### src/rtl/synth_pkg.sv
// Shared definitions for the player-piano mode controller.
// State encodings, the reset root note and the octave size.
package synth_pkg;

    typedef enum logic [1:0] {
        ST_JAM         = 2'b00,
        ST_COMPOSER    = 2'b01,
        ST_SONG_PLAYER = 2'b10,
        ST_ARM         = 2'b11
    } state_t;

    localparam int unsigned ROOT_MIDDLE_C = 32'd28;
    localparam int unsigned OCTAVE        = 32'd12;

endpackage : synth_pkg

### src/rtl/synth_countin.sv
// Beat counter for the count-in that precedes a recording.
// clr has priority over en; terminal flags the beat that completes the count-in,
// and on that beat the counter wraps back to zero.
module synth_countin #(
    parameter int unsigned BEATS = 32'd4,
    parameter int unsigned CNT_W = 32'd3
) (
    input  logic             clk,
    input  logic             reset,
    input  logic             clr,
    input  logic             en,
    output logic [CNT_W-1:0] count,
    output logic             terminal
);

    localparam logic [CNT_W-1:0] LAST_V = CNT_W'(BEATS - 32'd1);

    logic [CNT_W-1:0] cnt_r;
    logic             term_s;

    assign term_s   = en && (cnt_r == LAST_V);
    assign terminal = term_s;
    assign count    = cnt_r;

    // Count beats while enabled; clear on request or when the final beat lands.
    always_ff @(posedge clk or negedge reset) begin
        if (!reset) begin
            cnt_r <= {CNT_W{1'b0}};
        end else if (clr) begin
            cnt_r <= {CNT_W{1'b0}};
        end else if (term_s) begin
            cnt_r <= {CNT_W{1'b0}};
        end else if (en) begin
            cnt_r <= cnt_r + CNT_W'(1);
        end else begin
            cnt_r <= cnt_r;
        end
    end

endmodule : synth_countin

### src/rtl/synth_mode_ctrl.sv
// Top-level mode controller of the player piano.
// Decodes button pulses into JAM / ARM (count-in) / COMPOSER / SONG_PLAYER,
// holds the transposition root and the selected recording slot, and tracks
// which slots hold a recording. All outputs are registered.
// Optional feature: define SYNTH_OCTAVE_SHIFT_EN to let up+left / up+right
// shift the root by one octave in JAM instead of advancing the slot.
module synth_mode_ctrl
    import synth_pkg::*;
#(
    parameter int unsigned ROOT_W        = 32'd6,
    parameter int unsigned ROOT_MIN      = 32'd1,
    parameter int unsigned ROOT_MAX      = 32'd51,
    parameter int unsigned ROOT_RESET    = ROOT_MIDDLE_C,
    parameter int unsigned NUM_SLOTS     = 32'd4,
    parameter int unsigned COUNTIN_BEATS = 32'd4,
    localparam int unsigned SLOT_W       = $clog2(NUM_SLOTS),
    localparam int unsigned CB_W         = (COUNTIN_BEATS == 32'd0) ? 32'd1 : $clog2(COUNTIN_BEATS + 32'd1)
) (
    input  logic                 clk,
    input  logic                 reset,
    input  logic                 center_but,
    input  logic                 left_but,
    input  logic                 right_but,
    input  logic                 down_but,
    input  logic                 up_but,
    input  logic                 beat_tick,
    input  logic                 finished_recording,
    input  logic                 playback_done,
    output logic [1:0]           state,
    output logic [ROOT_W-1:0]    root,
    output logic [SLOT_W-1:0]    slot,
    output logic [NUM_SLOTS-1:0] slot_valid,
    output logic                 done_recording,
    output logic [CB_W-1:0]      countin_beat
);

    localparam logic [ROOT_W-1:0] ROOT_MIN_V   = ROOT_W'(ROOT_MIN);
    localparam logic [ROOT_W-1:0] ROOT_MAX_V   = ROOT_W'(ROOT_MAX);
    localparam logic [ROOT_W-1:0] ROOT_RESET_V = ROOT_W'(ROOT_RESET);

    // True when a root value (one bit wider, to expose overflow) is playable.
    function automatic logic root_in_range(input logic [ROOT_W:0] r);
        return (r >= {1'b0, ROOT_MIN_V}) && (r <= {1'b0, ROOT_MAX_V});
    endfunction

    state_t                 state_r;
    logic [ROOT_W-1:0]      root_r;
    logic [SLOT_W-1:0]      slot_r;
    logic [NUM_SLOTS-1:0]   slot_valid_r;
    logic                   done_r;

    logic                   cnt_clr_s;
    logic                   cnt_en_s;
    logic                   cnt_term_s;
    logic [CB_W-1:0]        cnt_s;
    logic                   abort_s;

`ifdef SYNTH_OCTAVE_SHIFT_EN
    localparam logic [ROOT_W:0] OCT_V = (ROOT_W + 32'd1)'(OCTAVE);
    logic [ROOT_W:0] oct_up_s;
    logic [ROOT_W:0] oct_dn_s;
    assign oct_up_s = {1'b0, root_r} + OCT_V;
    assign oct_dn_s = {1'b0, root_r} - OCT_V;
`endif

    assign abort_s   = center_but || down_but;
    assign cnt_clr_s = (state_r != ST_ARM) || abort_s;
    assign cnt_en_s  = (state_r == ST_ARM) && beat_tick;

    if (COUNTIN_BEATS > 32'd0) begin : g_countin
        synth_countin #(
            .BEATS (COUNTIN_BEATS),
            .CNT_W (CB_W)
        ) u_countin (
            .clk      (clk),
            .reset    (reset),
            .clr      (cnt_clr_s),
            .en       (cnt_en_s),
            .count    (cnt_s),
            .terminal (cnt_term_s)
        );
    end else begin : g_no_countin
        assign cnt_s      = {CB_W{1'b0}};
        assign cnt_term_s = 1'b0;
    end

    // Mode FSM with the root/slot datapath and recording bookkeeping.
    always_ff @(posedge clk or negedge reset) begin
        if (!reset) begin
            state_r      <= ST_JAM;
            root_r       <= ROOT_RESET_V;
            slot_r       <= {SLOT_W{1'b0}};
            slot_valid_r <= {NUM_SLOTS{1'b0}};
            done_r       <= 1'b0;
        end else begin
            done_r <= 1'b0;
            case (state_r)
                ST_JAM: begin
                    if (down_but) begin
                        // Playback only makes sense for a slot that was recorded.
                        if (slot_valid_r[slot_r]) begin
                            state_r <= ST_SONG_PLAYER;
                        end
                    end else if (center_but) begin
                        if (COUNTIN_BEATS == 32'd0) begin
                            state_r <= ST_COMPOSER;
                        end else begin
                            state_r <= ST_ARM;
                        end
                    end else if (up_but) begin
`ifdef SYNTH_OCTAVE_SHIFT_EN
                        if (left_but && !right_but) begin
                            if (({1'b0, root_r} >= OCT_V) && root_in_range(oct_dn_s)) begin
                                root_r <= oct_dn_s[ROOT_W-1:0];
                            end
                        end else if (right_but && !left_but) begin
                            if (root_in_range(oct_up_s)) begin
                                root_r <= oct_up_s[ROOT_W-1:0];
                            end
                        end else begin
                            slot_r <= slot_r + SLOT_W'(1);
                        end
`else
                        slot_r <= slot_r + SLOT_W'(1);
`endif
                    end else if (left_but || right_but) begin
                        if (left_but && !right_but && (root_r > ROOT_MIN_V)) begin
                            root_r <= root_r - ROOT_W'(1);
                        end else if (right_but && !left_but && (root_r < ROOT_MAX_V)) begin
                            root_r <= root_r + ROOT_W'(1);
                        end
                    end else if (!root_in_range({1'b0, root_r})) begin
                        root_r <= ROOT_RESET_V;
                    end
                end
                ST_ARM: begin
                    // Abort beats a coincident final beat; no recording was made.
                    if ((COUNTIN_BEATS == 32'd0) || abort_s) begin
                        state_r <= ST_JAM;
                    end else if (cnt_term_s) begin
                        state_r <= ST_COMPOSER;
                    end
                end
                ST_COMPOSER: begin
                    if (down_but) begin
                        state_r              <= ST_SONG_PLAYER;
                        done_r               <= 1'b1;
                        slot_valid_r[slot_r] <= 1'b1;
                    end else if (center_but || finished_recording) begin
                        state_r              <= ST_JAM;
                        done_r               <= 1'b1;
                        slot_valid_r[slot_r] <= 1'b1;
                    end
                end
                ST_SONG_PLAYER: begin
                    if (down_but || playback_done) begin
                        state_r <= ST_JAM;
                    end
                end
                default: begin
                    state_r <= ST_JAM;
                end
            endcase
        end
    end

    assign state          = state_r;
    assign root           = root_r;
    assign slot           = slot_r;
    assign slot_valid     = slot_valid_r;
    assign done_recording = done_r;
    assign countin_beat   = cnt_s;

endmodule : synth_mode_ctrl

### config.mk
export PLATFORM = asap7
export DESIGN_NAME = synth_mode_ctrl
export DESIGN_NICKNAME = d
export VERILOG_FILES = /design/src/rtl/synth_pkg.sv /design/src/rtl/synth_countin.sv /design/src/rtl/synth_mode_ctrl.sv
export SDC_FILE = /design/constraint.sdc
export NUM_CORES = 1
export LEC_CHECK = 0
export ABC_AREA = 1
export BUFFER_PORTS_ARGS = -buffer_cell BUFx2_ASAP7_75t_R
export CAP_MARGIN = 20
export CORE_MARGIN = 1.5
export CORE_UTILIZATION = 26
export CORNER = BC
export CTS_CLUSTER_SIZE = 8
export DETAILED_ROUTE_END_ITERATION = 12
export GPL_ROUTABILITY_DRIVEN = 0
export SYNTH_ARGS = -nofsm -noshare
export SYNTH_HDL_FRONTEND = slang
export SYNTH_SLANG_ARGS = --single-unit
### constraint.sdc
# times in ps, capacitances in fF
create_clock -name clk -period 180 [get_ports clk]
set_clock_uncertainty 10 [all_clocks]
set_input_delay 36 -clock clk [delete_from_list [all_inputs] [get_ports clk]]
set_output_delay 36 -clock clk [all_outputs]
set_load 5 [all_outputs]
==> impl_metrics.env <==
export IMPL_core_area_um2=80.8
export IMPL_crit_required_ps=191
export IMPL_root_buffer="BUFx2"
export IMPL_die_h_um=12.1
export IMPL_tritoncts="built"
export IMPL_rows=33
export IMPL_synth_top_area_share_pct=31.8
export IMPL_drcViolationCount=0
export IMPL_period_minus_slack_ps=186
export IMPL_cts_buffers=3
export IMPL_fmax_mhz=5370
export IMPL_rsz0062_at_grt="true"
export IMPL_synth_compound_area_share_pct=22.7
export IMPL_worstSetupStartpointType="register"
export IMPL_start_util_pct=26.6
export IMPL_clk_pin_slew_ps=24
export IMPL_wl_per_cell_um=1.37
export IMPL_clk_path_buf_depth=2
export IMPL_rr_worst_depth=9
export IMPL_syn_instance_count=174
export IMPL_synthTopCellsByArea="DFFASRHQNx1 (32%), OAI21x1 (12%), NOR2x1 (11%), NAND3x1 (6.7%), INVx1 (6.3%)"
export IMPL_final_util_pct=39.1
export IMPL_track_usage_pct=3.86
export IMPL_routed_wl_um=459
export IMPL_portBuffers=27
export IMPL_via_per_inst=5.15
export IMPL_power_density_nw_per_um2=46700
export IMPL_ys_warn_count=1
export IMPL_worst_setup_path_end_kind="register"
export IMPL_drt_initial_drc_count=24
export IMPL_htree_levels=1
export IMPL_worstSetupPathType="reg2reg"
export IMPL_crit_arrival_ps=197
export IMPL_nets=280
export IMPL_drive_above_1_share_pct=43.5
export IMPL_synth_fa_ha_area_share_pct=0
export IMPL_slew_headroom_pct=79.7
export IMPL_area_delta_synth_final_pct=47.1
export IMPL_synthTopCellsByCount="INVx1 (31), NOR2x1 (26), OAI21x1 (22)"
export IMPL_ys_flop_type="DFFASRHQNx1"
export IMPL_synth_xor_area_share_pct=2.99
export IMPL_period_share_pct=103
export IMPL_max_cap_violations=0
export IMPL_hold_viol_final=0
export IMPL_failed_checks="negative setup slack"
export IMPL_ios=28
export IMPL_outcome="complete, but fails checks"
export IMPL_n_fill_cell=424
export IMPL_grt_ovfl_total=0
export IMPL_critPathMaxFanout=5
export IMPL_ys_types=25
export IMPL_clk_latency_ps=34
export IMPL_ys_ff_latch=18
export IMPL_hpwlAfterDp_um=367
export IMPL_synth_area_um2=21.5
export IMPL_antenna_cells=0
export IMPL_worst_slack_ps=-6.11
export IMPL_total_leakage_power_uw=0.0183
export IMPL_slew_violations=0
export IMPL_synth_comb_area_leader="simple AND/OR/NAND/NOR gates"
export IMPL_synth_simple_area_share_pct=32.2
export IMPL_synth_area_per_cell_um2=0.123
export IMPL_synth_top_area_cell="DFFASRHQNx1"
export IMPL_setup_viol=8
export IMPL_worstMarginPinSlew_ps=64.9
export IMPL_die_area_um2=146
export IMPL_vdd_drop_max_v=0.00910
export IMPL_ant_nets=0
export IMPL_hold_path_class="in2async"
export IMPL_die_w_um=12.1
export IMPL_dp_slack_ps=-9.93
export IMPL_synth_most_common_cell="INVx1"
export IMPL_yosysSeqAreaShare_pct=31.8
export IMPL_grt_first_pass_wirelength_um=760
export IMPL_cts_sinks=18
export IMPL_grt_pass1_vias=1663
export IMPL_grt_max_degree=19
export IMPL_vias=1724
export IMPL_firstDrtPassIters=2
export IMPL_async_flop_share_pct=100
## report_power, final
group          leakage, uW  internal (uW)  switching (uW)
sequential         0.00202            216            42.8
clock             0.000283           47.5            49.2
combinational       0.0160            533             586
## layer usage
metal  wire, um  track usage (%)  vias up  part of all wire [%]
M5            9            0.858        0                   2.0
M4           36             1.13       16                   7.8
M2          180             8.81      926                    39
M6            0                0        0                     0
M3          232             7.88       70                    51
M7            0                0        -                     0
M1            -                -      712                     -
## kinds of logic after synthesis
family,count (synthesis)
and+or+nand+nor,65
AOI/OAI and AO/OA,45
buffers and inverters,41
DFF,18
xor gates and xnor gates,4
other,1
## path summary, 6_finish.rpt
check                                           from                                       end  slack, ps
setup reg to reg                 root[3]$_DFFE_PN1P_                       root[4]$_DFFE_PN1P_         -6
min in group clk                  finished_recording                  done_recording$_DFF_PN0_         10
setup / recovery                 root[3]$_DFFE_PN1P_                       root[4]$_DFFE_PN1P_         -6
max in group asynchronous                      reset                       root[4]$_DFFE_PN1P_        117
hold reg to reg            slot_valid[1]$_DFFE_PN0P_                 slot_valid[1]$_DFFE_PN0P_         39
hold / removal                                 reset  g_countin.u_countin.count[2]$_DFFE_PN0P_          8
## metrics by stage
step / power (uW) / hold WS, ps / setup TNS [ps] / instance area, um^2 / std cells
after floorplan: 965 / 0.208 / -97.3 / 22.3 / 191
after global placement: 1200 / 35.3 / -57.4 / 28.4 / 309
after detailed placement: 1200 / 36.3 / -57.9 / 28.4 / 309
after CTS: 1420 / 7.80 / -45.2 / 30.5 / 326
after global routing: 1530 / 6.58 / -62.7 / 31.6 / 335
final: 1470 / 7.97 / -21.5 / 31.6 / 335
## layout make-up
cell class / instances / area (um^2) / share of cell area (%)
timing repair buffer: 79 / 7.23 / 22.9
inverter: 36 / 1.81 / 5.72
sequential: 18 / 6.82 / 21.6
clock buffer: 4 / 0.394 / 1.25
tie: 18 / 0.787 / 2.49
multi-input combinational: 114 / 12.6 / 40.0
tap: 66 / 1.92 / 6.09
## timing repair
action | 4_1_cts | 5_1_grt
hold buffers | 1 | 0
pin swaps | 4 | 11
gates resized for setup | 21 | 9
setup endpoints to repair | 13 | 13
hold endpoints to repair | 15 | 0
setup buffers | 12 | 9
## placed cells by master, fill, tap and decap left out
master and count:
AO21x2 1, XNOR2x2 1, AOI21x1 6, BUFx8 1, INVx3 3, OAI21x1 22
AND2x4 2, AND3x1 3, AO21x1 10, DFFASRHQNx1 18, BUFx3 46, AOI22x1 1
OR3x1 1, NAND3x1 9, NOR2x1 24, TIEHIx1 18, INVx2 7, NAND2x1 14
NOR3x2 1, AND2x2 3, NOR2x2 4, BUFx2 25, INVx1 25, NAND2x2 3
INVx4 1, BUFx6f 11, OR4x1 1, XOR2x2 3, OA21x2 5
## worst max-delay path: stages (launching register included)
cell and delay, ps:
DFFASRHQNx1 47, BUFx3 19, NAND2x2 12, NOR2x1 13
AOI21x1 14, BUFx6f 17, NAND2x1 9, NAND3x1 11
AOI21x1 9, OAI21x1 9
## state kept, by name, indices dropped and copies added (netlist names)
register                   flops
done_recording                 1
g_countin.u_countin.count      3
root                           6
slot                           2
slot_valid                     4
state                          2
Power figures use the tool's default switching activity.
